$ cat config.mk
export PLATFORM = ihp-sg13g2
export DESIGN_NAME = reg_wb_queue
export DESIGN_NICKNAME = d
export VERILOG_FILES = /design/src/rtl/reg_wb_queue_pkg.sv /design/src/rtl/wbq_fifo_mem.sv /design/src/rtl/reg_wb_queue.sv
export SDC_FILE = /design/constraint.sdc
export NUM_CORES = 1
export LEC_CHECK = 0
export CAP_MARGIN = 25
export CORE_UTILIZATION = 33
export DETAILED_ROUTE_END_ITERATION = 12
export DONT_BUFFER_PORTS = 1
export GPL_ROUTABILITY_DRIVEN = 0
export MAX_ROUTING_LAYER = Metal4
export PLACE_DENSITY_LB_ADDON = 0.25
export SLEW_MARGIN = 0
export SYNTH_ARGS = -nofsm -noshare
export SYNTH_HDL_FRONTEND = slang
export SYNTH_HIERARCHICAL = 1
export SYNTH_SLANG_ARGS = --single-unit
$ cat constraint.sdc
create_clock -name Clk -period 5.4 [get_ports Clk]
set_clock_uncertainty 0.15 [all_clocks]
set_input_delay 0.27 -clock Clk [delete_from_list [all_inputs] [get_ports Clk]]
set_output_delay 0.27 -clock Clk [all_outputs]
set_load 0.02 [all_outputs]
$ cat src/rtl/reg_wb_queue_pkg.sv
// rtl/reg_wb_queue_pkg.sv - shared widths, register-file constants and enable decode for the writeback queue
package reg_wb_queue_pkg;

    localparam int AW_DEF    = 5;
    localparam int DW_DEF    = 32;
    localparam int REG_COUNT = 32;
    localparam logic [AW_DEF-1:0] ZERO_REG = '0;

    // Register 0 is hardwired, so its enable bit can never be produced.
    function automatic logic [REG_COUNT-1:0] onehot(input logic [AW_DEF-1:0] addr);
        logic [REG_COUNT-1:0] v;
        v = '0;
        if (addr != ZERO_REG) v[addr] = 1'b1;
        return v;
    endfunction

endpackage

$ cat src/rtl/wbq_fifo_mem.sv
// rtl/wbq_fifo_mem.sv - writeback queue storage with per-entry valid and full parallel read-out
module wbq_fifo_mem #(
    parameter int DEPTH = 4,
    parameter int IW    = 2,
    parameter int AW    = 5,
    parameter int DW    = 32
) (
    input  logic                Clk,
    input  logic                Clrn,
    input  logic                i_wr_en,
    input  logic [IW-1:0]       i_wr_idx,
    input  logic [AW-1:0]       i_wr_addr,
    input  logic [DW-1:0]       i_wr_data,
    input  logic                i_clr_en,
    input  logic [IW-1:0]       i_clr_idx,
    output logic [DEPTH-1:0]    o_valid,
    output logic [DEPTH*AW-1:0] o_addr,
    output logic [DEPTH*DW-1:0] o_data
);

    logic [DEPTH-1:0] r_valid;
    logic [AW-1:0]    r_addr [DEPTH];
    logic [DW-1:0]    r_data [DEPTH];

    always_ff @(posedge Clk or negedge Clrn) begin
        if (!Clrn) begin
            r_valid <= '0;
        end else begin
            if (i_clr_en) r_valid[i_clr_idx] <= 1'b0;
            if (i_wr_en)  r_valid[i_wr_idx]  <= 1'b1;
        end
    end

    // Payload needs no reset: nothing reads it unless the valid bit is set.
    always_ff @(posedge Clk) begin
        if (i_wr_en) begin
            r_addr[i_wr_idx] <= i_wr_addr;
            r_data[i_wr_idx] <= i_wr_data;
        end
    end

    assign o_valid = r_valid;

    for (genvar g = 0; g < DEPTH; g++) begin : g_out
        assign o_addr[g*AW +: AW] = r_addr[g];
        assign o_data[g*DW +: DW] = r_data[g];
    end

endmodule

$ cat src/rtl/reg_wb_queue.sv
// rtl/reg_wb_queue.sv - writeback FIFO feeding the register array, with pending bitmap and youngest-value forwarding
module reg_wb_queue
    import reg_wb_queue_pkg::*;
#(
    parameter int DEPTH = 4,
    parameter int AW    = AW_DEF,
    parameter int DW    = DW_DEF
) (
    input  logic              Clk,
    input  logic              Clrn,
    input  logic              wb_valid,
    output logic              wb_ready,
    input  logic [AW-1:0]     wb_addr,
    input  logic [DW-1:0]     wb_data,
    input  logic              drain_en,
    output logic [DW-1:0]     D,
    output logic [2**AW-1:0]  En,
    output logic [2**AW-1:0]  pend,
    input  logic [AW-1:0]     fwd_addr,
    output logic              fwd_hit,
    output logic [DW-1:0]     fwd_data
);

    localparam int IW = $clog2(DEPTH);
    localparam int PW = IW + 1;
    localparam int NR = 2**AW;

    logic [PW-1:0]       r_wr_ptr;
    logic [PW-1:0]       r_rd_ptr;
    logic [DW-1:0]       r_D;
    logic [NR-1:0]       r_En;

    logic                w_full;
    logic                w_empty;
    logic                w_push;
    logic                w_pop;
    logic [DEPTH-1:0]    w_valid;
    logic [DEPTH*AW-1:0] w_mem_addr;
    logic [DEPTH*DW-1:0] w_mem_data;
    logic [AW-1:0]       w_head_addr;
    logic [DW-1:0]       w_head_data;
    logic [NR-1:0]       w_pend;
    logic                w_hit;
    logic [DW-1:0]       w_fd;
    logic [IW-1:0]       w_idx;

    assign w_full   = (r_wr_ptr ^ r_rd_ptr) == {1'b1, {IW{1'b0}}};
    assign w_empty  = (r_wr_ptr == r_rd_ptr);
    assign wb_ready = ~w_full;
    // Writes to the zero register complete the handshake but are dropped here.
    assign w_push   = wb_valid & ~w_full & (wb_addr != ZERO_REG);
    assign w_pop    = drain_en & ~w_empty;

    assign w_head_addr = w_mem_addr[r_rd_ptr[IW-1:0]*AW +: AW];
    assign w_head_data = w_mem_data[r_rd_ptr[IW-1:0]*DW +: DW];

    wbq_fifo_mem #(
        .DEPTH (DEPTH),
        .IW    (IW),
        .AW    (AW),
        .DW    (DW)
    ) u_mem (
        .Clk       (Clk),
        .Clrn      (Clrn),
        .i_wr_en   (w_push),
        .i_wr_idx  (r_wr_ptr[IW-1:0]),
        .i_wr_addr (wb_addr),
        .i_wr_data (wb_data),
        .i_clr_en  (w_pop),
        .i_clr_idx (r_rd_ptr[IW-1:0]),
        .o_valid   (w_valid),
        .o_addr    (w_mem_addr),
        .o_data    (w_mem_data)
    );

    always_ff @(posedge Clk or negedge Clrn) begin
        if (!Clrn) begin
            r_wr_ptr <= '0;
            r_rd_ptr <= '0;
            r_D      <= '0;
            r_En     <= '0;
        end else begin
            if (w_push) r_wr_ptr <= r_wr_ptr + 1'b1;
            if (w_pop) begin
                r_rd_ptr <= r_rd_ptr + 1'b1;
                r_D      <= w_head_data;
                r_En     <= onehot(w_head_addr);
            end else begin
                r_En     <= '0;
            end
        end
    end

    always_comb begin
        w_pend = r_En;
        for (int i = 0; i < DEPTH; i++) begin
            if (w_valid[i]) w_pend = w_pend | onehot(w_mem_addr[i*AW +: AW]);
        end
    end

    // Walk oldest to newest so the youngest matching entry overrides; the in-flight stage is older than any queued entry.
    always_comb begin
        w_hit = 1'b0;
        w_fd  = '0;
        w_idx = '0;
        if (r_En[fwd_addr]) begin
            w_hit = 1'b1;
            w_fd  = r_D;
        end
        for (int k = 0; k < DEPTH; k++) begin
            w_idx = r_rd_ptr[IW-1:0] + IW'(k);
            if (w_valid[w_idx] && (w_mem_addr[w_idx*AW +: AW] == fwd_addr)) begin
                w_hit = 1'b1;
                w_fd  = w_mem_data[w_idx*DW +: DW];
            end
        end
        if (fwd_addr == ZERO_REG) begin
            w_hit = 1'b0;
            w_fd  = '0;
        end
    end

    assign D        = r_D;
    assign En       = r_En;
    assign pend     = w_pend;
    assign fwd_hit  = w_hit;
    assign fwd_data = w_fd;

endmodule

# ---- Word-level counts from Yosys, hierarchy flattened
# Memories as Yosys holds them, arrays and structs flattened.
# Cells that the tools add are included.
dict set report op_classes {
  add_sub_neg 5
  mul 4
  n_div 0
  n_lt_le_gt_ge 18
  eq_ne 6
  shift 8
  mux 54
  n_bitwise 13
  reduce_logical 18
}
# operator count
set ops {}
lappend ops {{2-to-1 mux 32 bit} 20}
lappend ops {{variable part select 128 x 8 -> 32 bit} 4}
lappend ops {{bitwise OR 32 bit} 4}
lappend ops {{variable part select 20 x 6 -> 5 bit} 4}
lappend ops {{less-than comparator 5 x 6 -> 1 bit (second input constant)} 6}
lappend ops {{nonzero test 5 bit} 6}
lappend ops {{demux 1 bit (select 5 bit)} 5}
lappend ops {{>= comparator 5 x 1 -> 1 bit (second input constant)} 5}
lappend ops {{== test 5 bit} 4}
lappend ops {{multiplier 2 x 3 -> 5 bit (second input constant)} 4}
lappend ops {{2-to-1 mux 1 bit} 20}
lappend ops {{less-than comparator 2 x 3 -> 1 bit (second input constant)} 5}
lappend ops {{logical AND 1 bit} 11}
lappend ops {{binary-select mux 1 bit (select 2 bit)} 4}
lappend ops {{2-to-1 mux 4 bit} 2}
lappend ops {{adder 3 x 1 -> 3 bit (second input constant)} 2}
lappend ops {{binary-select mux 1 bit (select 5 bit)} 1}
lappend ops {{logical NOT 5 bit} 1}
lappend ops {{adder 2 bit (second input constant)} 2}
lappend ops {{AND 4 bit} 1}
lappend ops {{demux 1 bit (select 2 bit)} 2}
lappend ops {{>= comparator 2 x 1 -> 1 bit (second input constant)} 2}
lappend ops {{NOT 4 bit} 1}
lappend ops {{bitwise OR 4 bit} 1}
lappend ops {{other kinds (6)} 9}
dict set report totals {
  reg_bits 74
  latchBits 0
  ram_bits 148
  romBits 0
  input_bits 46
  out_inout_bits 130
  memories 2
}
# name words width read_ports rd_ports_with_merged_regs wr line
set memory_table {}
lappend memory_table {u_mem.r_data 4 32 4 0 1 wbq_fifo_mem.sv:23} ;# logic [DW-1:0] r_data [DEPTH];
lappend memory_table {u_mem.r_addr 4 5 4 0 1 wbq_fifo_mem.sv:22} ;# logic [AW-1:0] r_addr [DEPTH];

# ---- Longest topological paths before layout
# Gate-level depths: netlist (run 1).
# An unclocked memory read counts as a cell.
dict set report depth {
  ltp_word 15
  ltp_mapped 15
  depth_no_buf 8
}

# ---- Cells and area by module
# The synthesis (run 1) kept the hierarchy.
# mod n_inst cells_each area_each_um2 seq_area_each_um2
set by_module_without_submodules {}
lappend by_module_without_submodules {reg_wb_queue 1 1034 16142.5 3380.2}
lappend by_module_without_submodules {wbq_fifo_mem 1 335 10563.4 7446.3}

# ---- Least setup slack after synthesis (run 1)
# No wires, ideal clock.
dict set report synth_path {
  path_type {flip-flop to output port}
  start {register r_rd_ptr[1]}
  end {output fwd_data[0]}
  t_arrival_ps 1779
  required_time_ps 4980
  slack_ps 3201
  stages_incl_launch_ff 14
  n_path_buf 5
  cell_sequence {dfrbpq_1 -> buf_16 -> buf_16 -> mux2_2 -> nand3b_1 -> a21o_1 -> a221oi_1 -> nor2b_2 -> buf_8 -> and2_2 -> buf_16 -> buf_16 -> a221oi_1 -> o21ai_1}
}
dict set report synth_between {
  elab_chain_cells 9
}
# item line
set synth_lines {}
lappend synth_lines {{start: declaration} reg_wb_queue.sv:29} ;# logic [PW-1:0] r_rd_ptr;
lappend synth_lines {{start signal: assignment} reg_wb_queue.sv:85} ;# r_rd_ptr <= r_rd_ptr + 1'b1;
lappend synth_lines {{adder 2 x 1 -> 2 bit or multiplier 2 x 3 -> 5 bit (tied branches)} {reg_wb_queue.sv:111, reg_wb_queue.sv:112}}
lappend synth_lines {{multiplier 2 x 3 -> 5 bit or variable part select 20 x 6 -> 5 bit (tied branches)} reg_wb_queue.sv:112} ;# if (w_valid[w_idx] && (w_mem_addr[w_idx*AW +: AW] == fwd_addr)) begin
lappend synth_lines {{variable part select 20 x 6 -> 5 bit or == test 5 bit (tied branches)} reg_wb_queue.sv:112}
lappend synth_lines {{== test 5 bit or logical AND 1 bit (tied branches)} reg_wb_queue.sv:112}
lappend synth_lines {{logical AND 1 bit or 2-to-1 mux 32 bit (tied branches)} reg_wb_queue.sv:112}
lappend synth_lines {{2-to-1 mux 32 bit (2 in series)} reg_wb_queue.sv:112}
lappend synth_lines {{2-to-1 mux 32 bit (*)} reg_wb_queue.sv:112}
lappend synth_lines {{2-to-1 mux 32 bit (*)} reg_wb_queue.sv:117} ;# if (fwd_addr == ZERO_REG) begin
lappend synth_lines {{end: declaration} reg_wb_queue.sv:21} ;# output logic [DW-1:0] fwd_data
# Mark *: on every way between the ends. The rest lies on a longest branch, timed or not. The select of a mux whose other input is x is not followed.

# ---- Final worst setup path (run 1)
dict set report layout_path {
  start {register r_rd_ptr[0]}
  end {output fwd_data[11]}
}
# The elaborated chain is that of the path after synthesis.

==> impl_metrics.json, run 1 <==
{
  "antennaDiodeCount": 0,
  "maxCapViolCount": 0,
  "cts_buffer_depth": 3,
  "post_route_cells_drive_above_1_share_pct": 2.728,
  "switching_power_mw": 3.106,
  "vias_per_cell": 7.268,
  "p_leak_nw": 3322,
  "drt_wl_total_mm": 65.94,
  "ir_worst_vdd_mv": 3.479,
  "timing.setup.tns_ns": 0,
  "p_int_mw": 6.102,
  "cp_slowest_cell": "buf_1",
  "dp_hpwl_mm": 51.20,
  "p_clk_share_pct": 15.3,
  "synthDistinctLibCells": 37,
  "synth_largest_area_cell": "dfrbpq_1",
  "ys_seq_area_share_pct": 40.54,
  "port_buffers": 0,
  "core_area_sq_mm": 0.07949,
  "drt_pass1_iterations": 4,
  "synth_seq_cells": 221,
  "ios": 176,
  "clk_latency_ns": 0.27,
  "rsz0062_at_grt": "false",
  "drc": 0,
  "wire_per_inst_microns": 41.84,
  "final_core_util_pct": 36.61,
  "ant_nets": 0,
  "synthTopCellsByArea": "dfrbpq_1, mux2_1, mux4_1",
  "fin_crit_ns": 3.794,
  "grt_pass1_wl_mm": 96.55,
  "htreeDepth": 2,
  "ys.flop_type": "dfrbpq_1",
  "critical_path_class": "reg -> out",
  "initial_core_util_pct": 33.60,
  "fmax_ghz": 0.2636,
  "rows": 74,
  "num_vias": 11460,
  "cp.required_ns": 4.98,
  "p_comb_share_pct": 41.9,
  "grt.metal3_usage_pct": 13.65,
  "tap_cells": 0,
  "cts_buffers": 33,
  "p_seq_share_pct": 42.8,
  "setup_viol": 0,
  "fin_crit_sh_pct": 70.25,
  "syn_area_per_cell_sq_um": 19.51,
  "cp_slowest_stage_delay_ns": 0.32,
  "fp.dieW_microns": 319.5,
  "drv_fanout": 0,
  "crit_chain": "buf_1 -> buf_1 -> buf_1 -> nor2b_1 -> mux2_1 -> o21ai_1 -> a221oi_1 -> nor2b_2 -> and2_2 -> buf_1 -> buf_1 -> buf_1 -> buf_1 -> a221oi_1 -> o21ai_1",
  "hp-class": "in -> async",
  "swShare_pct": 33.72,
  "tightest_slew_ns": 0.6684,
  "critPathBufInv": 7,
  "syn_area_sq_mm": 0.02671,
  "dieArea_sq_mm": 0.1021,
  "overflow": 0,
  "relSlewSlack_pct": 73.34,
  "grt_max_degree": 74,
  "grt_antenna_before_repair": 0,
  "worst_path_dominant_cell_family": "buffers and inverters",
  "crit_path_frequent_cell": "buf_1",
  "drv_slew": 0,
  "cp.arrival_ns": 3.37,
  "status": "complete, but fails checks",
  "grt_util_metal2_pct": 20.12,
  "grt_use_metal4_pct": 0.1875,
  "syn_to_final_growth_pct": 8.948,
  "drtIter0Drc": 737,
  "yosysWarnings": 4,
  "cts_tree": "built",
  "hold_violations": 31,
  "fillers": 4922,
  "start_kind": "register",
  "failed_checks": "hold timing",
  "die_h_microns": 319.5,
  "grt_usage_pct": 11.51,
  "synth_top_area_share_pct": 40.54,
  "end_kind": "output pin",
  "grt_pass1_vias": 11720,
  "finalNetCount": 1623,
  "p_per_area_mw_per_mm2": 316.6,
  "crit_path_max_fanout": 8,
  "cts_root_buffer": "buf_16",
  "fin_hold_ws_ns": -0.02443,
  "postSynthCellCount": 1369,
  "top_usage_layer": "Metal2",
  "clk_pin_slew_ns": 0.03,
  "cts_sinks": 221
}
-- cells in the mapped netlist, types with 5 or more instances --
master    count
nand2b_1     24
and3_1       11
o21ai_1      68
nor3_1       18
nor4_1        5
mux4_1       67
a22oi_1       7
nand2_1      33
xnor2_1      14
dfrbpq_1    221
inv_1        39
mux2_1      268
xor2_1        8
or3_1        13
nand3b_1     12
a221oi_1    104
buf_8        14
buf_2        37
and2_1       20
buf_4        18
nor2_1       93
buf_1        69
or4_1        16
a21oi_1      76
or2_1         9
nand3_1      51
nor2b_1      27
buf_16        8
-- state kept, by name (all words and copies together) (netlist names) --
register,flops
En,31
u_mem/r_addr,20
u_mem/o_valid,4
r_wr_ptr,3
u_mem/r_data,128
D,32
r_rd_ptr,3
-- power groups by stage --
stage          combinational (mW)  sequential (mW)  clock [mW]
4_1_cts                      3.87             3.96        1.42
5_1_grt                      4.18             4.05        1.48
2_1_floorplan                3.25             3.69           0
3_3_place_gp                 3.80             3.95           0
6_report                     3.86             3.95        1.41
3_5_place_dp                 3.83             3.97           0
-- layout by cell type (no fill, tap or decap), drive strengths merged, types with 24 or more instances in the layout --
master       instances
a21oi               76
mux2               271
a221oi             104
buf                167
dfrbpq             221
nand3               51
nand2b              24
mux4                67
tiehi              148
inv                 40
o21ai               68
dlygate4sd3         38
nand2               33
nor2b               31
nor2                93
-- final timing paths --
path / start / endpoint / slack, ns / cells after the start
worst min register to register: r_wr_ptr[2] / r_wr_ptr[2] / 0.14 / 1
min in group Clk: r_wr_ptr[2] / r_wr_ptr[2] / 0.14 / 1
max in group asynchronous: Clrn / En[28] / 4.72 / 1
worst min-delay path: Clrn / En[29] / -0.02 / 0
worst max register to register: r_rd_ptr[1] / u_mem/r_data[2][0] / 2.43 / 10
worst max-delay path: r_rd_ptr[0] / fwd_data[11] / 1.61 / 15
-- cell type report --
class                   count  area, sq um  area share [%]
tie cells                 150         1089           3.742
inverters                  40        219.5          0.7546
clock buffers              34         1520           5.226
repair buffers            171         1586           5.450
flip-flops and latches    221        10830           37.21
multi-input cells         960        13850           47.62
-- per-stage QoR --
step	worst slack [ns]	hold slack, ns	cell area, sq um	instances	power (mW)
global placement	1.966	0.1304	26950	1504	7.746
floorplan	3.201	0.1184	27780	1517	6.938
detailed placement	1.893	0.1305	26950	1504	7.807
global route	1.253	0.004324	29100	1576	9.718
finish	1.606	-0.02443	29100	1576	9.212
CTS	1.566	0.0005681	29080	1575	9.254
-- logic make-up (layout without fill, tap and decap cells) --
logic type / count (synthesis) / after routing / share of synthesized area (%)
buffers and inverters: 186 / 245 / 7.528
muxes: 338 / 338 / 27.99
and+or+nand+nor: 342 / 342 / 11.72
other: 2 / 150 / 0.05435
DFF: 221 / 221 / 40.54
xor gates and xnor gates: 22 / 22 / 1.196
AOI/OAI and AO/OA: 258 / 258 / 10.97
-- layer usage --
metal,wire length (microns),vias to the layer above
Metal1,-,5611
Metal2,33150,5500
Metal3,30380,344
Metal4,2406,0
Metal5,0,-
-- repair_timing --
action / 4_1_cts / 5_1_grt
hold endpoints to repair: 148 / 1
hold buffers: 37 / 1
gates resized for setup: 0 / 0
setup buffers: 0 / 0
(Power assumes the default switching activity.)
==> run 2: changes to the inputs <==
--- a/config.mk
+++ b/config.mk
@@ -5,6 +5,7 @@
 export SDC_FILE = /design/constraint.sdc
 export NUM_CORES = 1
 export LEC_CHECK = 0
+export ABC_AREA = 1
 export CAP_MARGIN = 25
 export CORE_UTILIZATION = 33
 export DETAILED_ROUTE_END_ITERATION = 12
==> constraint.sdc (replaced) <==
create_clock -name Clk -period 4 [get_ports Clk]
set_clock_uncertainty 0.15 [all_clocks]
set_input_delay 0.2 -clock Clk [delete_from_list [all_inputs] [get_ports Clk]]
set_output_delay 0.2 -clock Clk [all_outputs]
set_load 0.02 [all_outputs]
==> impl_metrics.json, run 2 <==
{
  "ctsResizeCount": 0,
  "drv_slew": 0,
  "die_h_microns": 331.4,
  "initial_core_util_pct": 33.21,
  "ios": 176,
  "synthDistinctLibCells": 28,
  "drt_pass1_iterations": 5,
  "relSlewSlack_pct": 70.30,
  "grt_pass1_vias": 15590,
  "failed_checks": "hold timing, fanout limit",
  "dp_hpwl_mm": 61.36,
  "drtIter0Drc": 996,
  "p_per_area_mw_per_mm2": 402.8,
  "vias_per_cell": 6.082,
  "start_kind": "register",
  "hold_violations": 60,
  "fp.dieW_microns": 331.4,
  "p_comb_share_pct": 46.2,
  "synth_top_cells_by_count": "nand2_1, o21ai_1, dfrbpq_1",
  "grt_pass1_wl_mm": 112.6,
  "clk_pin_slew_ns": 0.03,
  "overflow": 0,
  "syn_to_final_growth_pct": 9.824,
  "drv_fanout": 1,
  "postSynthCellCount": 2346,
  "cts_root_buffer": "buf_16",
  "status": "complete, but fails checks",
  "tightest_slew_ns": 0.7446,
  "end_kind": "output pin",
  "grt_antenna_before_repair": 0,
  "multi_input_area_sq_mm": 0.01549,
  "cts_buffers": 33,
  "seq_area_sq_mm": 0.01083,
  "swShare_pct": 40.39,
  "largest_reg_flops": 128,
  "core_area_sq_mm": 0.08732,
  "finalNetCount": 2648,
  "final_cell_mix": "nand2_1, o21ai_1, dfrbpq_1, buf_1, nand3_1",
  "maxCapViolCount": 0,
  "synth_seq_cells": 221,
  "worst_path_dominant_cell_family": "buffers and inverters",
  "setup_viol": 0,
  "crit_path_max_fanout": 8,
  "switching_power_mw": 5.182,
  "fmax_ghz": 0.3009,
  "port_buffers": 0,
  "timing.setup.tns_ns": 0,
  "hp-class": "in -> async",
  "p_int_mw": 7.643,
  "postCtsSetupRepairBufs": 0,
  "tap_cells": 0,
  "cts_sinks": 221,
  "cp.required_ns": 3.65,
  "num_vias": 15820,
  "syn_area_per_cell_sq_um": 12.36,
  "yosysWarnings": 4,
  "critical_path_class": "reg -> out",
  "critPathBufInv": 7,
  "ir_worst_vdd_mv": 13.08,
  "synth_largest_area_cell": "dfrbpq_1",
  "cp.depth": 17,
  "cts_hold_buf": 38,
  "fin_crit_sh_pct": 83.08,
  "antennaDiodeCount": 0,
  "rsz0062_at_grt": "false",
  "wire_per_inst_microns": 28.96,
  "grt_max_degree": 74,
  "synth.most_common_cell": "nand2_1",
  "fin_crit_ns": 3.323,
  "final_common_cell": "nand2_1",
  "ys_seq_area_share_pct": 37.34,
  "fin_hold_ws_ns": -0.07624,
  "rows": 78,
  "fillers": 5820,
  "p_clk_share_pct": 14.8,
  "max_flop_register": "u_mem/r_data",
  "crit_chain": "buf_1 -> buf_1 -> buf_1 -> buf_1 -> nand2_1 -> o21ai_1 -> nand2_1 -> nand2_1 -> xnor2_1 -> nor2b_1 -> nand2b_1 -> nor2_1 -> buf_1 -> buf_1 -> buf_1 -> a22oi_1 -> a21oi_1",
  "grt_usage_pct": 12.12,
  "synthTopCellsByArea": "dfrbpq_1, nand2_1, o21ai_1",
  "cts_buffer_depth": 3,
  "drc": 0,
  "syn_area_sq_mm": 0.02900,
  "drt_wl_total_mm": 75.34,
  "ant_nets": 0,
  "synth_top_area_share_pct": 37.34,
  "ys.flop_type": "dfrbpq_1",
  "cp_slowest_cell": "nor2_1",
  "post_route_cells_drive_above_1_share_pct": 2.999,
  "cp_slowest_stage_delay_ns": 0.28,
  "cts_tree": "built",
  "clk_latency_ns": 0.26,
  "p_seq_share_pct": 39.0,
  "htreeDepth": 2,
  "dieArea_sq_mm": 0.1098,
  "crit_path_frequent_cell": "buf_1",
  "reg2reg_depth": 11,
  "cp.arrival_ns": 2.97,
  "p_leak_nw": 3583
}
-- run 2: per-stage QoR --
step	instance area, sq um	util (%)	std cells	worst slack, ns	total power, mW
after floorplan	30070	-	2494	2.201	9.431
after global placement	29690	34.00	2528	1.071	10.82
after detailed placement	29690	34.00	2528	0.9727	10.91
after CTS	31830	36.45	2600	0.6490	12.88
after global routing	31840	36.47	2601	0.4301	13.76
final	31840	36.47	2601	0.6769	12.83
-- run 2: worst paths after layout --
path                        startpoint                  end  slack [ns]
hold reg to reg            r_wr_ptr[2]          r_wr_ptr[2]        0.14
min in group Clk              wb_valid          r_wr_ptr[0]        0.06
hold / removal                    Clrn          r_rd_ptr[2]       -0.08
max in group asynchronous         Clrn                 D[5]        3.03
setup / recovery           r_rd_ptr[0]          fwd_data[2]        0.68
setup reg to reg           r_rd_ptr[0]  u_mem/r_data[1][18]        1.31
-- run 2: logic make-up after synthesis --
kind of cell | count (synthesis) | synth area share [%]
AO/OA/AOI/OAI | 435 | 14.26
XOR/XNOR | 21 | 1.051
flip-flops | 221 | 37.34
AND/OR/NAND/NOR | 1326 | 36.06
buffers and inverters | 308 | 9.174
other | 2 | 0.05006
multiplexers | 33 | 2.065
-- run 2: worst reg2reg max path, stage by stage, from the launching register on --
cell      delay (ns)
dfrbpq_1        0.26
buf_1           0.23
xnor2_1         0.20
nand3b_1        0.35
nand2_1         0.19
inv_1           0.14
nand3_1         0.25
buf_2           0.19
buf_1           0.18
buf_1           0.28
nand2_2         0.09
nand2_1         0.05
-- run 2: area by class of cell --
class / count / area share (%)
clock buffer: 34 / 4.775
inverter: 127 / 2.233
multi-input combinational: 1815 / 48.66
sequential: 221 / 34.00
tie: 150 / 3.419
timing repair buffer: 254 / 6.917
-- run 2: per-layer routing --
layer   GRT usage, %  wire (microns)  vias to the layer above
Metal1             -               -                     8137
Metal2         20.28           36480                     7230
Metal3         15.12           36150                      451
Metal4        0.1842            2702                        0
Metal5             -               0                        -
-- run 2: power groups by stage --
| stage | Clock, mW | Combinational [mW] | Sequential, mW |
|---|---|---|---|
| final | 1.90 | 5.92 | 5.00 |
| after global routing | 2.01 | 6.64 | 5.11 |
| after CTS | 1.93 | 5.92 | 5.03 |
| after detailed placement | 0 | 5.86 | 5.05 |
| after global placement | 0 | 5.78 | 5.04 |
| after floorplan | 0 | 4.71 | 4.72 |
==> run 3: changes to the inputs <==
--- a/config.mk
+++ b/config.mk
@@ -5,7 +5,7 @@
 export SDC_FILE = /design/constraint.sdc
 export NUM_CORES = 1
 export LEC_CHECK = 0
-export ABC_AREA = 1
+export ABC_AREA = 0
 export CAP_MARGIN = 25
 export CORE_UTILIZATION = 33
 export DETAILED_ROUTE_END_ITERATION = 12
==> constraint.sdc (replaced) <==
create_clock -name Clk -period 3.25 [get_ports Clk]
set_clock_uncertainty 0.15 [all_clocks]
set_input_delay 0.1625 -clock Clk [delete_from_list [all_inputs] [get_ports Clk]]
set_output_delay 0.1625 -clock Clk [all_outputs]
set_load 0.02 [all_outputs]
==> impl_metrics.json, run 3 (synthesized netlist as in run 1, its figures left out) <==
{
  "rr_startpoint": "r_rd_ptr[0]",
  "hp-class": "in -> reg",
  "hold_violations": 0,
  "wire_per_inst_microns": 39.96,
  "cp.arrival_ns": 2.74,
  "cts_buffer_depth": 3,
  "start_kind": "register",
  "p_int_mw": 10.36,
  "rows": 74,
  "crit_chain": "buf_1 -> buf_1 -> mux2_1 -> nor3_1 -> o21ai_1 -> a221oi_1 -> buf_1 -> nor2b_2 -> and2_2 -> buf_1 -> buf_1 -> a221oi_1 -> o21ai_1 -> buf_2",
  "port_buffers": 0,
  "final_common_cell": "mux2_1",
  "post_route_cells_drive_above_1_share_pct": 6.018,
  "grt_pass1_wl_mm": 95.56,
  "initial_core_util_pct": 33.60,
  "drv_fanout": 0,
  "p_per_area_mw_per_mm2": 520.2,
  "drtIter0Drc": 719,
  "switching_power_mw": 5.153,
  "syn_to_final_growth_pct": 11.70,
  "htreeDepth": 2,
  "rsz0062_at_grt": "false",
  "end_kind": "output pin",
  "crit_start": "r_rd_ptr[1]",
  "p_clk_share_pct": 15.0,
  "ant_nets": 0,
  "crit_path_max_fanout": 8,
  "vias_per_cell": 7.080,
  "p_leak_nw": 3285,
  "setup_viol": 0,
  "ios": 176,
  "finalNetCount": 1692,
  "post-place-ws_ns": 0.3913,
  "drt_pass1_iterations": 5,
  "critical_path_class": "reg -> out",
  "maxUsedRoutingLayer": "Metal4",
  "dp_hpwl_mm": 50.52,
  "grt_usage_pct": 11.30,
  "cts_root_buffer": "buf_16",
  "timing.setup.tns_ns": 0,
  "fin_crit_ns": 3.050,
  "tightest_slew_ns": 0.6481,
  "layout_setup_ws_ns": 0.2000,
  "cts_sinks": 221,
  "ir_worst_vdd_mv": 6.576,
  "final_cell_mix": "mux2_1, dfrbpq_1, buf_1, tiehi, a221oi_1",
  "cp_slowest_stage_delay_ns": 0.27,
  "tap_cells": 0,
  "drv_slew": 0,
  "clk_pin_slew_ns": 0.03,
  "fin_crit_sh_pct": 93.85,
  "relSlewSlack_pct": 74.15,
  "grt_max_degree": 38,
  "dieArea_sq_mm": 0.1021,
  "cts_tree": "built",
  "rrSetupSlack_ns": 0.90,
  "grt_antenna_before_repair": 0,
  "dr_wl_metal3_mm": 30.46,
  "cts_buffers": 33,
  "drt_wl_total_mm": 65.73,
  "antennaDiodeCount": 0,
  "swShare_pct": 33.20,
  "metal2Wirelength_mm": 33.43,
  "crit_path_frequent_cell": "buf_1",
  "critPathBufInv": 6,
  "maxCapViolCount": 0,
  "core_area_sq_mm": 0.07949,
  "route.metal4.wl_mm": 1.841,
  "largest_reg_flops": 128,
  "clk_latency_ns": 0.26,
  "die_h_microns": 319.5,
  "cp.required_ns": 2.94,
  "holdCritStartpoint": "wb_valid",
  "max_flop_register": "u_mem/r_data",
  "fin_hold_ws_ns": 0.09203,
  "worst_path_dominant_cell_family": "buffers and inverters",
  "p_comb_share_pct": 42.8,
  "grt_pass1_vias": 11930,
  "status": "finished clean",
  "fmax_ghz": 0.3279,
  "drc": 0,
  "cp_slowest_cell": "buf_1",
  "final_core_util_pct": 37.53,
  "num_vias": 11650,
  "overflow": 0,
  "p_seq_share_pct": 42.1,
  "fp.dieW_microns": 319.5
}
## run 3: cell types whose count changed in the layout (fill, tap and decap cells not counted), moves of 35 or more
cell and delta:
nand2_1 -743, mux2_1 +235, o21ai_1 -207, nand3_1 -114, a221oi_1 +86, inv_1 -85
nor2b_1 -73, mux4_1 +67, buf_1 -64, nor2_1 -48, a22oi_1 -44, buf_2 +35
## run 3: layout make-up
cell class	instances	area, sq um
Sequential cell	221	10830
Fill cell	4918	49650
Inverter	40	219.5
Timing Repair Buffer	240	2312
Tie cell	150	1089
Clock buffer	34	1520
Multi-Input combinational cell	960	13860
## run 3: worst paths after layout
kind                           endpoint  cells after the start
setup / recovery           fwd_data[23]                     14
hold / removal              r_wr_ptr[0]                      3
setup reg to reg                  D[15]                      7
hold reg to reg             r_rd_ptr[2]                      1
max in group asynchronous        En[16]                      5
min in group asynchronous          D[9]                      1
## run 3: tightest hold or removal path: stages
cell	delay, ns
o21ai_1	0.09
a21oi_1	0.14
xor2_1	0.08
## run 3: routing by layer
metal | GRT usage [%] | vias to the layer above
Metal1 | - | 5760
Metal3 | 13.50 | 292
Metal5 | - | -
Metal4 | 0.1875 | 0
Metal2 | 19.62 | 5595
## run 3: power by group through the flow
stage | clock (mW) | sequential [mW] | combinational, mW
6_report | 2.33 | 6.54 | 6.65
5_1_grt | 2.47 | 6.70 | 7.21
4_1_cts | 2.37 | 6.56 | 6.65
3_5_place_dp | 0 | 6.58 | 6.57
3_3_place_gp | 0 | 6.55 | 6.51
2_1_floorplan | 0 | 6.12 | 5.40
## run 3: what timing repair did
item	4_1_cts	5_1_grt
resized for setup	0	5
setup buffers	0	1
hold buffers	40	0
endpoints found under the hold margin	185	0
setup endpoints to repair	0	24
## run 3: per-stage QoR
stage,cell area [sq um],power (mW),instances
2_1_floorplan,27780,11.53,1517
6_report,29830,15.52,1645
4_1_cts,29710,15.58,1632
3_5_place_dp,27540,13.15,1558
5_1_grt,29830,16.38,1645
3_3_place_gp,27540,13.06,1558
